## src/rtl/doc_writer_if.sv

```systemverilog
// Key stream into the editor and write port out to the document RAM,
// plus cursor/busy status for the display side.
interface doc_writer_if;
  logic       key_valid;
  logic [7:0] key_code;
  logic       key_ready;
  logic       doc_we;
  logic [8:0] doc_addr;
  logic [7:0] doc_din;
  logic [8:0] cursor;
  logic       busy;

  modport master (
    output key_valid, key_code,
    input  key_ready, doc_we, doc_addr, doc_din, cursor, busy
  );

  modport slave (
    input  key_valid, key_code,
    output key_ready, doc_we, doc_addr, doc_din, cursor, busy
  );
endinterface

```

## src/rtl/doc_writer.sv

```systemverilog
// Editing front-end: consumes key codes, writes the character document RAM,
// tracks the text cursor and sweeps the whole document with FILL_CHAR on clear.
module doc_writer #(
  parameter int         COLS      = 20,
  parameter int         ROWS      = 15,
  parameter logic [7:0] FILL_CHAR = 8'h20
) (
  input  logic        clk,
  input  logic        rst,
  doc_writer_if.slave bus
);
  localparam int CELLS = COLS * ROWS;
  localparam int CW    = $clog2(COLS);
  localparam int RW    = $clog2(ROWS);

  typedef enum logic {S_CLEAR, S_IDLE} state_t;

  state_t        r_state;
  logic [CW-1:0] r_col;
  logic [RW-1:0] r_row;
  logic [8:0]    r_clr_addr;
  logic [8:0]    r_cursor;
  logic          r_doc_we;
  logic [8:0]    r_doc_addr;
  logic [7:0]    r_doc_din;
  logic          r_key_ready;
  logic          r_busy;

  logic [CW-1:0] w_col_n;
  logic [RW-1:0] w_row_n;
  logic          w_wr;
  logic [8:0]    w_waddr;
  logic [7:0]    w_wdata;
  logic          w_ff;

  function automatic logic [8:0] cell_addr(input logic [RW-1:0] row, input logic [CW-1:0] col);
    return 9'(row) * 9'(COLS) + 9'(col);
  endfunction

  // Key decode: next cursor position and the write (if any) this key causes
  always_comb begin
    w_col_n = r_col;
    w_row_n = r_row;
    w_wr    = 1'b0;
    w_waddr = r_cursor;
    w_wdata = bus.key_code;
    w_ff    = 1'b0;
    if (r_state == S_IDLE && bus.key_valid) begin
      if (bus.key_code >= 8'h20 && bus.key_code <= 8'h7E) begin
        w_wr = 1'b1;
        if (r_col != CW'(COLS - 1)) begin
          w_col_n = r_col + CW'(1);
        end else if (r_row != RW'(ROWS - 1)) begin
          w_col_n = '0;
          w_row_n = r_row + RW'(1);
        end
      end else begin
        case (bus.key_code)
          8'h0D: begin
            if (r_row != RW'(ROWS - 1)) begin
              w_col_n = '0;
              w_row_n = r_row + RW'(1);
            end
          end
          8'h08: begin
            if (r_cursor != 9'd0) begin
              if (r_col == '0) begin
                w_col_n = CW'(COLS - 1);
                w_row_n = r_row - RW'(1);
              end else begin
                w_col_n = r_col - CW'(1);
              end
              w_wr    = 1'b1;
              w_wdata = FILL_CHAR;
              w_waddr = cell_addr(w_row_n, w_col_n);
            end
          end
          8'h0C:   w_ff = 1'b1;
          default: ;
        endcase
      end
    end
  end

  always_ff @(posedge clk) begin
    if (!rst) begin
      r_state     <= S_CLEAR;
      r_clr_addr  <= '0;
      r_col       <= '0;
      r_row       <= '0;
      r_cursor    <= '0;
      r_doc_we    <= 1'b0;
      r_doc_addr  <= '0;
      r_doc_din   <= '0;
      r_key_ready <= 1'b0;
      r_busy      <= 1'b1;
    end else begin
      case (r_state)
        S_CLEAR: begin
          // clr_addr runs one past the last cell so the final write gets its own cycle
          if (r_clr_addr == 9'(CELLS)) begin
            r_doc_we    <= 1'b0;
            r_state     <= S_IDLE;
            r_busy      <= 1'b0;
            r_key_ready <= 1'b1;
          end else begin
            r_doc_we   <= 1'b1;
            r_doc_addr <= r_clr_addr;
            r_doc_din  <= FILL_CHAR;
            r_clr_addr <= r_clr_addr + 9'd1;
          end
        end
        S_IDLE: begin
          r_doc_we <= w_wr;
          if (w_wr) begin
            r_doc_addr <= w_waddr;
            r_doc_din  <= w_wdata;
          end
          r_col    <= w_col_n;
          r_row    <= w_row_n;
          r_cursor <= cell_addr(w_row_n, w_col_n);
          if (w_ff) begin
            r_col       <= '0;
            r_row       <= '0;
            r_cursor    <= '0;
            r_clr_addr  <= '0;
            r_state     <= S_CLEAR;
            r_busy      <= 1'b1;
            r_key_ready <= 1'b0;
          end
        end
        default: r_state <= S_CLEAR;
      endcase
    end
  end

  assign bus.key_ready = r_key_ready;
  assign bus.doc_we    = r_doc_we;
  assign bus.doc_addr  = r_doc_addr;
  assign bus.doc_din   = r_doc_din;
  assign bus.cursor    = r_cursor;
  assign bus.busy      = r_busy;
endmodule

```

## src/flat_wrapper.sv

```systemverilog
// flat-port wrapper written by rule: the top's interface ports become plain ports
module doc_writer_flat 
#(
  parameter int         COLS      = 20,
  parameter int         ROWS      = 15,
  parameter logic [7:0] FILL_CHAR = 8'h20
)
  (clk, rst, bus_key_valid, bus_key_code, bus_key_ready, bus_doc_we, bus_doc_addr, bus_doc_din, bus_cursor, bus_busy);
  doc_writer_if bus_i ();
  input  logic clk;
  input  logic rst;
  input wire logic [$bits(bus_i.key_valid)-1:0] bus_key_valid;
  input wire logic [$bits(bus_i.key_code)-1:0] bus_key_code;
  output wire logic [$bits(bus_i.key_ready)-1:0] bus_key_ready;
  output wire logic [$bits(bus_i.doc_we)-1:0] bus_doc_we;
  output wire logic [$bits(bus_i.doc_addr)-1:0] bus_doc_addr;
  output wire logic [$bits(bus_i.doc_din)-1:0] bus_doc_din;
  output wire logic [$bits(bus_i.cursor)-1:0] bus_cursor;
  output wire logic [$bits(bus_i.busy)-1:0] bus_busy;
  assign bus_i.key_valid = bus_key_valid;
  assign bus_i.key_code = bus_key_code;
  assign bus_key_ready = bus_i.key_ready;
  assign bus_doc_we = bus_i.doc_we;
  assign bus_doc_addr = bus_i.doc_addr;
  assign bus_doc_din = bus_i.doc_din;
  assign bus_cursor = bus_i.cursor;
  assign bus_busy = bus_i.busy;
  doc_writer #(.COLS(COLS), .ROWS(ROWS), .FILL_CHAR(FILL_CHAR)) u_core (.clk(clk), .rst(rst), .bus(bus_i));
endmodule
```

## config.mk

```make
export PLATFORM = asap7
export DESIGN_NAME = doc_writer_flat
export DESIGN_NICKNAME = d
export VERILOG_FILES = /design/src/rtl/doc_writer_if.sv /design/src/rtl/doc_writer.sv /design/src/flat_wrapper.sv
export SDC_FILE = /design/constraint.sdc
export NUM_CORES = 1
export LEC_CHECK = 0
export ABC_AREA = 1
export BUFFER_PORTS_ARGS = -buffer_cell BUFx2_ASAP7_75t_R
export CORE_UTILIZATION = 30
export CORNER = BC
export DETAILED_ROUTE_END_ITERATION = 10
export SYNTH_ARGS = -nofsm -noshare
export SYNTH_HDL_FRONTEND = slang
export SYNTH_SLANG_ARGS = --single-unit
```

## constraint.sdc

```tcl
# times in ps, capacitances in fF
create_clock -name clk -period 300 [get_ports clk]
set_clock_uncertainty 5 [all_clocks]
set_input_delay 15 -clock clk [delete_from_list [all_inputs] [get_ports clk]]
set_output_delay 15 -clock clk [all_outputs]
set_load 2 [all_outputs]
```

Word level (Yosys, flattened, before mapping)
Index checks and enable logic that the tools add are counted.
- output and inout bits: 29
- flip-flop bits (word level): 48
- word-level logic and storage cells: 99
- input port bits: 11
- add/sub/neg operators: 7
- multiplexer cells: 60
- $mul: 2
- bitwise gates (word level): 1
- equality and inequality tests: 10
- reductions and logical operators: 7
- magnitude comparators: 2
- operator list (operator ; count):
    $mux W9 ; 9
    $mux W5 ; 11
    $mux W8 ; 6
    $mux W4 ; 11
    $pmux W9 S2 ; 2
    $eq A8 B4 Y1 const B ; 3
    $add A9 B5 Y9 ; 2
    $pmux W8 S2 ; 1
    $mul A4 B3 Y7 const B ; 2
    $mux W1 ; 14
    $pmux W5 S2 ; 1
    $add A9 B1 Y9 const B ; 1
    $eq A9 B9 Y1 const B ; 1
    $reduce_bool A9 Y1 ; 1
    $ge A8 B6 Y1 const B ; 1
    $le A8 B7 Y1 const B ; 1
    $pmux W1 S2 ; 4
    $pmux W4 S2 ; 1
    $ne A2 B2 Y1 const B ; 3
    $reduce_and A2 Y1 ; 3
    $add A5 B1 Y5 const B ; 1
    $logic_not A5 Y1 ; 1
    $ne A5 B5 Y1 const B ; 1
    $sub A5 B1 Y5 const B ; 1
    other kinds (6) ; 7

Logic depth before layout (Yosys ltp)
Gate-level depths: netlist of run 1.
- depth after elaboration: 14
- gate-level depth with buffers: 21
- depth with buffers taken out: 21

Worst setup path before layout of run 1
No wires, ideal clock.
- path type: register to register
- from: register u_core.r_cursor[1], in the netlist u_core.bus.cursor[1]
- to: register u_core.r_cursor[4], in the netlist u_core.bus.cursor[4]
- buffers on the path: 0
- data arrival time: 325.8 ps
- setup time: 15.0 ps
- clock period less this slack: 345.8 ps
- data required time: 280.0 ps
- cell stages (with the launch flop): 16
- slack: -45.8 ps
- path through: DFFHQNx1 -> NAND2x2 -> INVx2 -> NAND2x1 -> NOR2x1 -> OAI21x1 -> NAND2x1 -> AO32x1 -> OA211x2 -> AO21x1 -> INVx1 -> FAx1 -> INVx1 -> FAx1 -> AO22x1 -> AND2x2
- cells in the longest elaborated chain, start to end: 8
- elaborated cells between the ends (all ways): 12
- those cells by class: 1 x add/sub; 1 x mul; 9 x mux; 1 x reduce/logical
- ends and longest elaborated chain (item ; RTL line ; RTL):
    start: declaration ; doc_writer.sv:22 ; logic [8:0] r_cursor;
    start signal: assignment ; doc_writer.sv:121 ; r_cursor <= cell_addr(w_row_n, w_col_n);
    $reduce_bool A9 Y1 (*) ; doc_writer.sv:66 ; if (r_cursor != 9'd0) begin
    $mux W4 ; doc_writer.sv:66 ;
    $pmux W4 S2 ; doc_writer.sv:58 ; case (bus.key_code)
    $mux W4 ; doc_writer.sv:49 ; if (bus.key_code >= 8'h20 && bus.key_code <= 8'h7E) begin
    $mux W4 ; doc_writer.sv:48 ; if (r_state == S_IDLE && bus.key_valid) begin
    $mul A4 B3 Y7 ; doc_writer.sv:37 ; return 9'(row) * 9'(COLS) + 9'(col);
    $add A9 B5 Y9 (*) ; doc_writer.sv:37 ;
    $mux W9 (*) ; doc_writer.sv:122 ; if (w_ff) begin
Mark *: on every way between the ends. The rest lies on a longest branch, timed or not.
A chain may end at the register's enable or synchronous reset.

Worst setup path after layout of run 1
- from: register u_core.r_cursor[0], in the netlist u_core.bus.cursor[0]
- to: register u_core.r_cursor[6], in the netlist u_core.bus.cursor[6]
The elaborated chain is that of the path after synthesis.

==> flow_summary_export.csv, run 1 <==
group,metric,value,unit
outcome,status,"finished with violations",
outcome,violations,"setup timing",
flow_run,maxCapViolations,0,
power_and_ir_drop,p_per_area,6256,nW/um^2
floorplan,start_util,0.3092,
sta,fin_ws,-23.44,ps
sta,slew_viol_final,0,
route,postRouteAntennaNets,0,
floorplan,io_pins,40,
synth,synth.distinct_cells,35,
clock_network,cts.path.max_buffers,2,
route,finalWirelength,1208,um
floorplan,die-width,15.29,um
place,dp_hpwl,1016,um
clock_network,clkLatencyLatePin,44,ps
cells_and_area,final_cell_mix,"88 x BUFx3, 81 x INVx1, 59 x NAND2x1",
clock_network,clk_pin_slew,21,ps
floorplan,dieArea,233.9,um^2
synth,synthesis.area,53.01,um^2
setup_path,path_max_fanout,4,
setup_path,reg2reg_from,"u_core.bus.cursor[0]",
setup_path,cp-startpoint,"u_core.bus.cursor[0]",
global_routing,grt_overflow,0,
cells_and_area,antennaDiodeCount,0,
global_routing,grt_pass1_wl,1927,um
global_routing,grt_max_degree,26,
synth,ys_seq_area_frac,0.2530,
sta,tightest_slew,78.64,ps
sta,max_freq,3.092,GHz
sta,fin_setup_tns,-95.21,ps
cells_and_area,area_growth,28.74,%
sta,setup_viol,5,
floorplan,die_height,15.29,um
clock_network,ctsHtreeMaxLevel,2,
route,vias,4273,
cells_and_area,nets,626,
floorplan,core-area,171.5,um^2
cells_and_area,fill_cells,886,
cells_and_area,drive_gt1_frac,0.4199,
setup_path,end_kind,"register",
synth,synth_flop_cell,"DFFHQNx1",
cells_and_area,mostFrequentLayoutCell,"BUFx3",
power_and_ir_drop,ir_drop,2307,uV
sta,rsz0062_at_grt,"true",
place,place_ws,-32.58,ps
sta,relSlewSlack,0.7542,
min_path,hp-class,"in2reg",
sta,hold_viol,0,
power_and_ir_drop,p_leak,52.18,nW
sta,finalCritPeriodShare,1.078,
synth,avgSynthCellArea,0.1111,um^2
route,dr.pass1.iters,4,
synth,syn-num-nets,492,
power_and_ir_drop,p_total,0.0004270,W
route,drt_iter0_markers,59,
synth,ys_warn_count,1,
setup_path,path_class,"reg2reg",
min_path,hold_path_depth,4,
route,wl_per_cell,1.706,um
clock_network,clock-root-buffer,"BUFx4",
setup_path,worstPathRequired,327,ps
route,drc,0,
min_path,hp-start,"bus_key_valid",
clock_network,clock-sinks,46,
place,port_buffers,39,
synth,async_flop_share,0,
synth,syn_inst,477,
cells_and_area,final_core_util,0.3980,
route,via_per_inst,6.035,
global_routing,track_usage,0.06441,
setup_path,reg2reg_depth,17,
place,place.gp.congestion,0.5835,
clock_network,cts_tree,"built",
global_routing,grt_pass1_vias,4125,
synth,ys_ff_latch,46,
setup_path,critPathArrivalTime,351,ps
clock_network,cts_buffers,5,
floorplan,rows,48,
sta,layout_min_cycle_time,323.4,ps
setup_path,start_kind,"register",
[cells in the mapped netlist (3+ instances only)]
master,instances,area [um^2]
INVx1,85,3.718
NAND2x1,62,5.424
DFFHQNx1,46,13.41
NOR2x1,45,3.937
AO21x1,29,2.537
AOI21x1,26,3.033
AND2x2,25,2.187
OA21x2,22,2.245
OAI21x1,18,2.100
XOR2x2,15,2.406
AND3x1,14,1.225
AO32x1,11,1.283
BUFx2,11,0.8019
INVx2,10,0.5832
AO22x1,7,0.9185
NAND2x2,7,1.021
OA211x2,7,0.8165
AOI22x1,4,0.5832
FAx1,4,0.8165
NOR2x2,4,0.5832
NAND3x1,3,0.4811
[stage by stage]
stage                     area [um^2]  instances  hold slack [ps]
after global routing            68.25        708            2.829
after floorplan                 53.04        477            15.21
after global placement          65.38        684            37.73
after detailed placement        65.38        684            38.19
final                           68.25        708            2.987
after CTS                       67.86        705            2.163
[sequential cells by signal, indices dropped and copies added (netlist names)]
register              cells
u_core.r_col              3
u_core.bus.doc_addr       9
u_core.bus.doc_din        8
u_core.bus.busy           1
u_core.r_row              4
u_core.bus.doc_we         1
u_core.bus.cursor         9
u_core.r_state            1
u_core.r_clr_addr         9
u_core.bus.key_ready      1
[path summary, 6_finish.rpt]
kind                            slack (ps)               endpoint
worst max-delay path                   -23   u_core.bus.cursor[6]
worst min-delay path                     3        u_core.r_row[2]
worst max register to register         -23   u_core.bus.cursor[6]
worst min register to register          38  u_core.bus.doc_din[3]
[logic make-up after synthesis]
logic type	count (synthesis)	share of synthesized area
buffers and inverters	109	0.1023
and+or+nand+nor	172	0.3086
DFF	46	0.2530
AOI/OAI and AO/OA	128	0.2660
xor gates and xnor gates	18	0.05473
adders and majority gates	4	0.01540
[routing by layer]
layer,wire (um),GRT usage,share of wire,vias up
M7,0,0,0,-
M6,0,0,0,0
M5,22,0.01068,0.018,0
M4,84,0.01642,0.070,25
M3,626,0.1438,0.52,165
M2,474,0.1382,0.39,2299
M1,-,-,-,1784
[worst max-delay path, cell delays in order, from the launching register on]
cell and delay [ps]:
DFFHQNx1 46, NAND2x2 17, INVx2 8, NAND2x2 11, NOR2x2 11, OAI21x1 13
NAND2x1 11, AO32x1 24, OA211x2 22, AO21x1 20, INVx2 9, FAx1 27
OAI21x1 13, OAI21x1 16, NAND3x2 20, BUFx3 17, NAND3x1 7, AOI21x1 9
[layout make-up]
class	count	area, um^2	share of cell area
inverters	95	4.359	0.06388
clock buffers	7	0.8165	0.01196
well taps	96	2.799	0.04102
clock inverters	1	0.1021	0.001495
multi-input cells	322	34.60	0.5069
repair buffers	141	12.15	0.1780
flip-flops and latches	46	13.43	0.1968
[power breakdown]
group | leakage (nW) | internal, W | switching, W
clock network | 0.734 | 0.0000697 | 0.0000819
registers | 7.55 | 0.000232 | 0.00000212
logic | 43.9 | 0.0000196 | 0.0000221
[timing repair]
item | in CTS | in global routing
hold endpoints to repair | 6 | 0
resized for setup | 10 | 3
pin swaps | 17 | 20
setup buffers | 7 | 3
endpoints found under the setup margin | 7 | 9
hold buffers | 6 | 0
No activity file was read; power rests on OpenSTA's default activity.
==> run 2, diff against run 1 <==
Settings changed: SETUP_SLACK_MARGIN from default to 20.0.
==> run 2 against run 1 <==
  * The run still ends with setup timing unresolved
  * Final cell count is 0.28% higher
  * Largest power group unchanged
  * Sequential power hardly changed
  * Via count is 0.14% higher
  * Sequential share of layout area stayed put
==> flow_summary_export.csv, run 2 (synthesis gave the netlist of run 1 again) <==
group,metric,value,unit
setup_path,reg2reg_from,"u_core.bus.cursor[1]",
global_routing,track_usage,0.06527,
setup_path,cp_slowest_cell,"DFFHQNx2",
sta,rsz0062_at_grt,"true",
setup_path,cp_num_buf_inv,3,
sta,hold_viol,0,
sta,fin_setup_tns,-90.17,ps
cells_and_area,final_core_util,0.3980,
sta,fin_ws,-19.39,ps
min_path,whs_endpoint,"u_core.r_row[2]",
setup_path,r2r_end,"u_core.bus.cursor[4]",
place,port_buffers,39,
min_path,hp-start,"bus_key_valid",
route,finalWirelength,1196,um
place,place_inst,691,
cells_and_area,finalNonFillerCells,710,
cells_and_area,fill_cells,860,
sta,relSlewSlack,0.7566,
setup_path,worst-path-stages,15,
power_and_ir_drop,p_sw_frac,0.2571,
clock_network,clock-root-buffer,"BUFx4",
cells_and_area,drive_gt1_frac,0.4153,
setup_path,r2r_slack,-19,ps
cells_and_area,multi_input_area,34.42,um^2
sta,max_freq,3.131,GHz
power_and_ir_drop,p_sw,0.0001109,W
sta,tightest_slew,77.87,ps
cells_and_area,antennaDiodeCount,0,
route,wl_per_cell,1.685,um
global_routing,grt_max_degree,26,
power_and_ir_drop,p_int,0.0003204,W
route,drc,0,
power_and_ir_drop,p_seq_frac,0.542,
global_routing,grt_overflow,0,
place,place.gp.congestion,0.5842,
cells_and_area,mostFrequentLayoutCell,"BUFx3",
sta,layout_min_cycle_time,319.4,ps
clock_network,cts_tree,"built",
sta,setup_viol,5,
route,drt_iter0_markers,58,
global_routing,grt_pass1_vias,4150,
floorplan,rows,48,
setup_path,path_max_fanout,3,
min_path,hp-class,"in2reg",
floorplan,die_height,15.29,um
place,postPlaceCellArea,65.99,um^2
setup_path,cp_slowest_stage_delay,49,ps
floorplan,core-area,171.5,um^2
setup_path,worstPathRequired,333,ps
place,dp_hpwl,1012,um
clock_network,cts.path.max_buffers,2,
global_routing,grt_pass1_wl,1957,um
route,vias,4279,
cells_and_area,seq_area,13.43,um^2
route,dr.pass1.iters,4,
power_and_ir_drop,clkPwrFrac,0.357,
route,via_per_inst,6.027,
setup_path,critPathArrivalTime,352,ps
sta,finalCritPeriodShare,1.065,
cells_and_area,nets,628,
floorplan,die-width,15.29,um
power_and_ir_drop,p_leak,51.90,nW
min_path,hold_path_depth,4,
setup_path,worstPathCellList,"NAND2x2 > INVx2 > NAND2x1 > NOR2x1 > OAI21x1 > NAND2x1 > AO32x1 > OA211x2 > AO21x1 > INVx1 > FAx1 > INVx1 > FAx1 > AO22x1 > AND2x2",
outcome,violations,"setup timing",
clock_network,ctsHtreeMaxLevel,2,
setup_path,cp-startpoint,"u_core.bus.cursor[1]",
flow_run,maxCapViolations,0,
sta,timing.hold.ws,2.512,ps
floorplan,io_pins,40,
power_and_ir_drop,p_per_area,6320,nW/um^2
cells_and_area,postLayoutCellArea,68.25,um^2
floorplan,dieArea,233.9,um^2
floorplan,start_util,0.3092,
clock_network,clk_pin_slew,23,ps
route,postRouteAntennaNets,0,
clock_network,clock-sinks,46,
power_and_ir_drop,p_comb_frac,0.101,
power_and_ir_drop,ir_drop,2143,uV
cells_and_area,area_growth,28.74,%
sta,slew_viol_final,0,
setup_path,reg2reg_depth,15,
clock_network,cts_buffers,5,
cells_and_area,final_cell_mix,"90 x BUFx3, 82 x INVx1, 60 x NAND2x1",
clock_network,clkLatencyLatePin,45,ps
setup_path,end_kind,"register",
outcome,status,"finished with violations",
setup_path,path_class,"reg2reg",
setup_path,crit_family,"compound AO/OA/AOI/OAI gates",
setup_path,start_kind,"register",
run 2: changes by cell type in the layout (fill, tap and decap cells not counted):
cell / previous run / this run
BUFx2: 46 / 45
NOR2x1: 43 / 45
INVx5: 1 / 0
INVx3: 0 / 1
NAND2x2: 10 / 9
INVx6: 0 / 1
NAND2x1: 59 / 60
INVx1: 81 / 82
NOR2x2: 6 / 4
BUFx3: 88 / 90
INVx2: 14 / 13
run 2: what timing repair did:
action                                 4_1_cts  5_1_grt
gates cloned                                 0        0
resized for setup                            6        3
setup buffers                                4        1
setup endpoints to repair                   10       10
pin swaps                                    9        5
hold buffers                                 6        0
endpoints found under the hold margin        6        0
run 2: area by class of cell:
class | count | share of cell area
clock inverters | 2 | 0.002777
inverters | 95 | 0.06366
well taps | 96 | 0.04102
repair buffers | 143 | 0.1805
flip-flops and latches | 46 | 0.1968
multi-input cells | 322 | 0.5044
clock buffers | 6 | 0.01090
run 2: power groups by stage:
stage | registers, W | clock network (W) | logic (W)
detailed placement | 0.000243 | 0 | 0.0000419
global placement | 0.000243 | 0 | 0.0000418
global route | 0.000234 | 0.000163 | 0.0000457
floorplan | 0.000243 | 0 | 0.0000235
CTS | 0.000234 | 0.000155 | 0.0000437
finish | 0.000234 | 0.000154 | 0.0000435
run 2: worst max-delay path by stage:
stage	end	slack, ps
after floorplan	u_core.bus.cursor[4]	-38
after global placement	u_core.bus.cursor[4]	-28
after detailed placement	u_core.bus.cursor[4]	-30
after CTS	u_core.bus.cursor[7]	-20
after global routing	u_core.bus.cursor[6]	-30
final	u_core.bus.cursor[4]	-19
run 2: stage by stage:
stage / total power (W) / setup slack, ps
2_1_floorplan: 0.0002662 / -38.29
3_3_place_gp: 0.0002848 / -27.80
3_5_place_dp: 0.0002850 / -29.65
4_1_cts: 0.0004326 / -19.72
5_1_grt: 0.0004420 / -29.83
6_report: 0.0004313 / -19.39
run 2: layer usage:
metal / GRT usage / part of all wire / vias to the layer above / wire length [um]
M7: 0 / 0 / - / 0
M4: 0.01437 / 0.071 / 22 / 85
M3: 0.1427 / 0.52 / 153 / 619
M1: - / - / 1789 / -
M6: 0 / 0 / 0 / 0
M2: 0.1438 / 0.39 / 2315 / 465
M5: 0.01299 / 0.022 / 0 / 26
run 2: tightest hold or removal path, stage by stage:
cell	delay [ps]
BUFx2	12
AO21x1	14
OAI21x1	10
AND3x1	13
==> run 3, diff against run 2 <==
Settings changed: TNS_END_PERCENT from default to 20.
==> run 3 against run 2 <==
  * The flow still finishes with violations (setup timing)
  * Clock-buffer cell count is 1 higher
  * Critical endpoint is now u_core.bus.cursor[7]
  * Total power is 0.70% lower
  * Combinational power is 4% lower
  * Global-route usage is 0.16 points lower
  * Critical path type unchanged
  * Worst setup slack worse by 3.2 ps
  * Non-clock buffer count is 5 lower
  * Clock power hardly changed
==> flow_summary_export.csv, run 3 (synthesis gave the netlist of run 1 again) <==
group,metric,value,unit
route,route.m3.wl,627,um
route,dr.pass1.iters,4,
cells_and_area,antennaDiodeCount,0,
place,postPlaceCellArea,65.60,um^2
cells_and_area,nets,623,
clock_network,ctsHtreeMaxLevel,2,
sta,finalCritPeriodShare,1.075,
clock_network,cts_buffers,5,
outcome,violations,"setup timing",
setup_path,cp_num_buf_inv,6,
setup_path,reg2reg_from,"u_core.bus.cursor[1]",
cells_and_area,finalNonFillerCells,705,
setup_path,path_max_fanout,4,
flow_run,maxCapViolations,0,
setup_path,path_class,"reg2reg",
cells_and_area,area_growth,27.64,%
route,drt_iter0_markers,46,
setup_path,worstPathCellList,"BUFx3 > NOR2x2 > INVx2 > NOR2x1 > NAND2x2 > BUFx3 > BUFx3 > NAND2x1 > OAI21x1 > AOI21x1 > BUFx3 > NOR2x2 > XNOR2x2 > NOR2x2 > NAND3x2 > INVx2 > NAND2x1 > NAND2x1 > AOI21x1",
min_path,hp-start,"bus_key_valid",
setup_path,crit_family,"simple AND/OR/NAND/NOR gates",
sta,tightest_slew,77.32,ps
sta,setup_viol,6,
floorplan,io_pins,40,
clock_network,clkLatencyLatePin,44,ps
route,drc,0,
floorplan,core-area,171.5,um^2
min_path,hp-class,"in2reg",
clock_network,clock-sinks,46,
outcome,status,"finished with violations",
cells_and_area,final_cell_mix,"83 x INVx1, 83 x BUFx3, 61 x NAND2x1",
setup_path,crit_top_cell,"BUFx3",
route,finalWirelength,1191,um
power_and_ir_drop,p_per_area,6330,nW/um^2
route,vias,4286,
floorplan,rows,48,
setup_path,end_kind,"register",
route,wl_per_cell,1.689,um
global_routing,grt_pass1_wl,1920,um
setup_path,worstPathRequired,327,ps
sta,relSlewSlack,0.7584,
clock_network,clk_pin_slew,21,ps
cells_and_area,drive_gt1_frac,0.4072,
floorplan,die-width,15.29,um
place,dp_hpwl,1007,um
global_routing,grt_pass1_vias,4099,
power_and_ir_drop,p_int,0.0003207,W
power_and_ir_drop,clkPwrFrac,0.357,
sta,layout_min_cycle_time,322.6,ps
sta,slew_viol_final,0,
global_routing,grt_overflow,0,
place,port_buffers,39,
route,postRouteAntennaNets,0,
route,m4_length,75,um
power_and_ir_drop,p_sw,0.0001075,W
floorplan,start_util,0.3092,
route,wl_m2,467,um
clock_network,cts.path.max_buffers,2,
sta,max_freq,3.100,GHz
clock_network,clock-root-buffer,"BUFx4",
power_and_ir_drop,p_seq_frac,0.546,
floorplan,dieArea,233.9,um^2
power_and_ir_drop,ir_drop,2800,uV
power_and_ir_drop,p_sw_frac,0.2511,
floorplan,die_height,15.29,um
cells_and_area,postLayoutCellArea,67.67,um^2
power_and_ir_drop,p_comb_frac,0.097,
setup_path,start_kind,"register",
setup_path,cp_slowest_cell,"DFFHQNx2",
sta,hold_viol,0,
sta,fin_ws,-22.60,ps
setup_path,critPathArrivalTime,349,ps
global_routing,track_usage,0.06364,
setup_path,cp_slowest_stage_delay,49,ps
place,place.gp.congestion,0.5849,
setup_path,cp-startpoint,"u_core.bus.cursor[1]",
place,place_inst,686,
route,via_per_inst,6.079,
global_routing,grt_max_degree,26,
sta,rsz0062_at_grt,"true",
clock_network,cts_tree,"built",
power_and_ir_drop,p_leak,51.19,nW
## run 3: layer usage
metal	global-route usage	vias up	share of wire
M7	0	-	0
M6	0	0	0
M5	0.01228	0	0.018
M4	0.009920	23	0.063
M3	0.1412	171	0.53
M2	0.1421	2313	0.39
M1	-	1779	-
## run 3: final cells by class
class                   count  area [um^2]
clock buffers               7       0.8165
repair buffers            138        11.82
flip-flops and latches     46        13.43
fillers                   829        103.8
well taps                  96        2.799
inverters                  95        4.330
clock inverters             1       0.1021
multi-input cells         322        34.37
## run 3: metrics by stage
step / utilization / hold WS (ps) / power, W / setup TNS, ps / worst slack [ps]
finish: 0.3946 / 3.498 / 0.0004283 / -94.19 / -22.60
global route: 0.3946 / 4.729 / 0.0004363 / -180.1 / -34.96
CTS: 0.3934 / 3.623 / 0.0004283 / -107.9 / -20.84
detailed placement: 0.3826 / 29.81 / 0.0002830 / -154.6 / -28.66
global placement: 0.3826 / 29.50 / 0.0002828 / -134.0 / -26.96
floorplan: - / 15.21 / 0.0002662 / -179.9 / -39.55
## run 3: power groups by stage
stage | combinational, W | sequential, W | clock (W)
CTS | 0.0000417 | 0.000234 | 0.000153
finish | 0.0000416 | 0.000234 | 0.000153
floorplan | 0.0000235 | 0.000243 | 0
global route | 0.0000435 | 0.000234 | 0.000159
global placement | 0.0000398 | 0.000243 | 0
detailed placement | 0.0000399 | 0.000243 | 0
## run 3: final timing paths
check                          endpoint  cells after the start  slack (ps)
setup / recovery   u_core.bus.cursor[7]                     19         -23
hold / removal          u_core.r_row[2]                      4           3
setup reg to reg   u_core.bus.cursor[7]                     19         -23
hold reg to reg   u_core.bus.doc_din[2]                      2          38
## run 3: tightest hold or removal path, stage by stage
cell and delay (ps):
BUFx2 12, AO21x1 14, OAI21x1 10, AND3x1 13
## run 3: what timing repair did
item | 4_1_cts | 5_1_grt
gates resized for setup | 3 | 4
endpoints found under the hold margin | 6 | 0
setup buffers | 2 | 1
setup endpoints to repair | 10 | 10
pin swaps | 7 | 4
hold buffers | 8 | 0
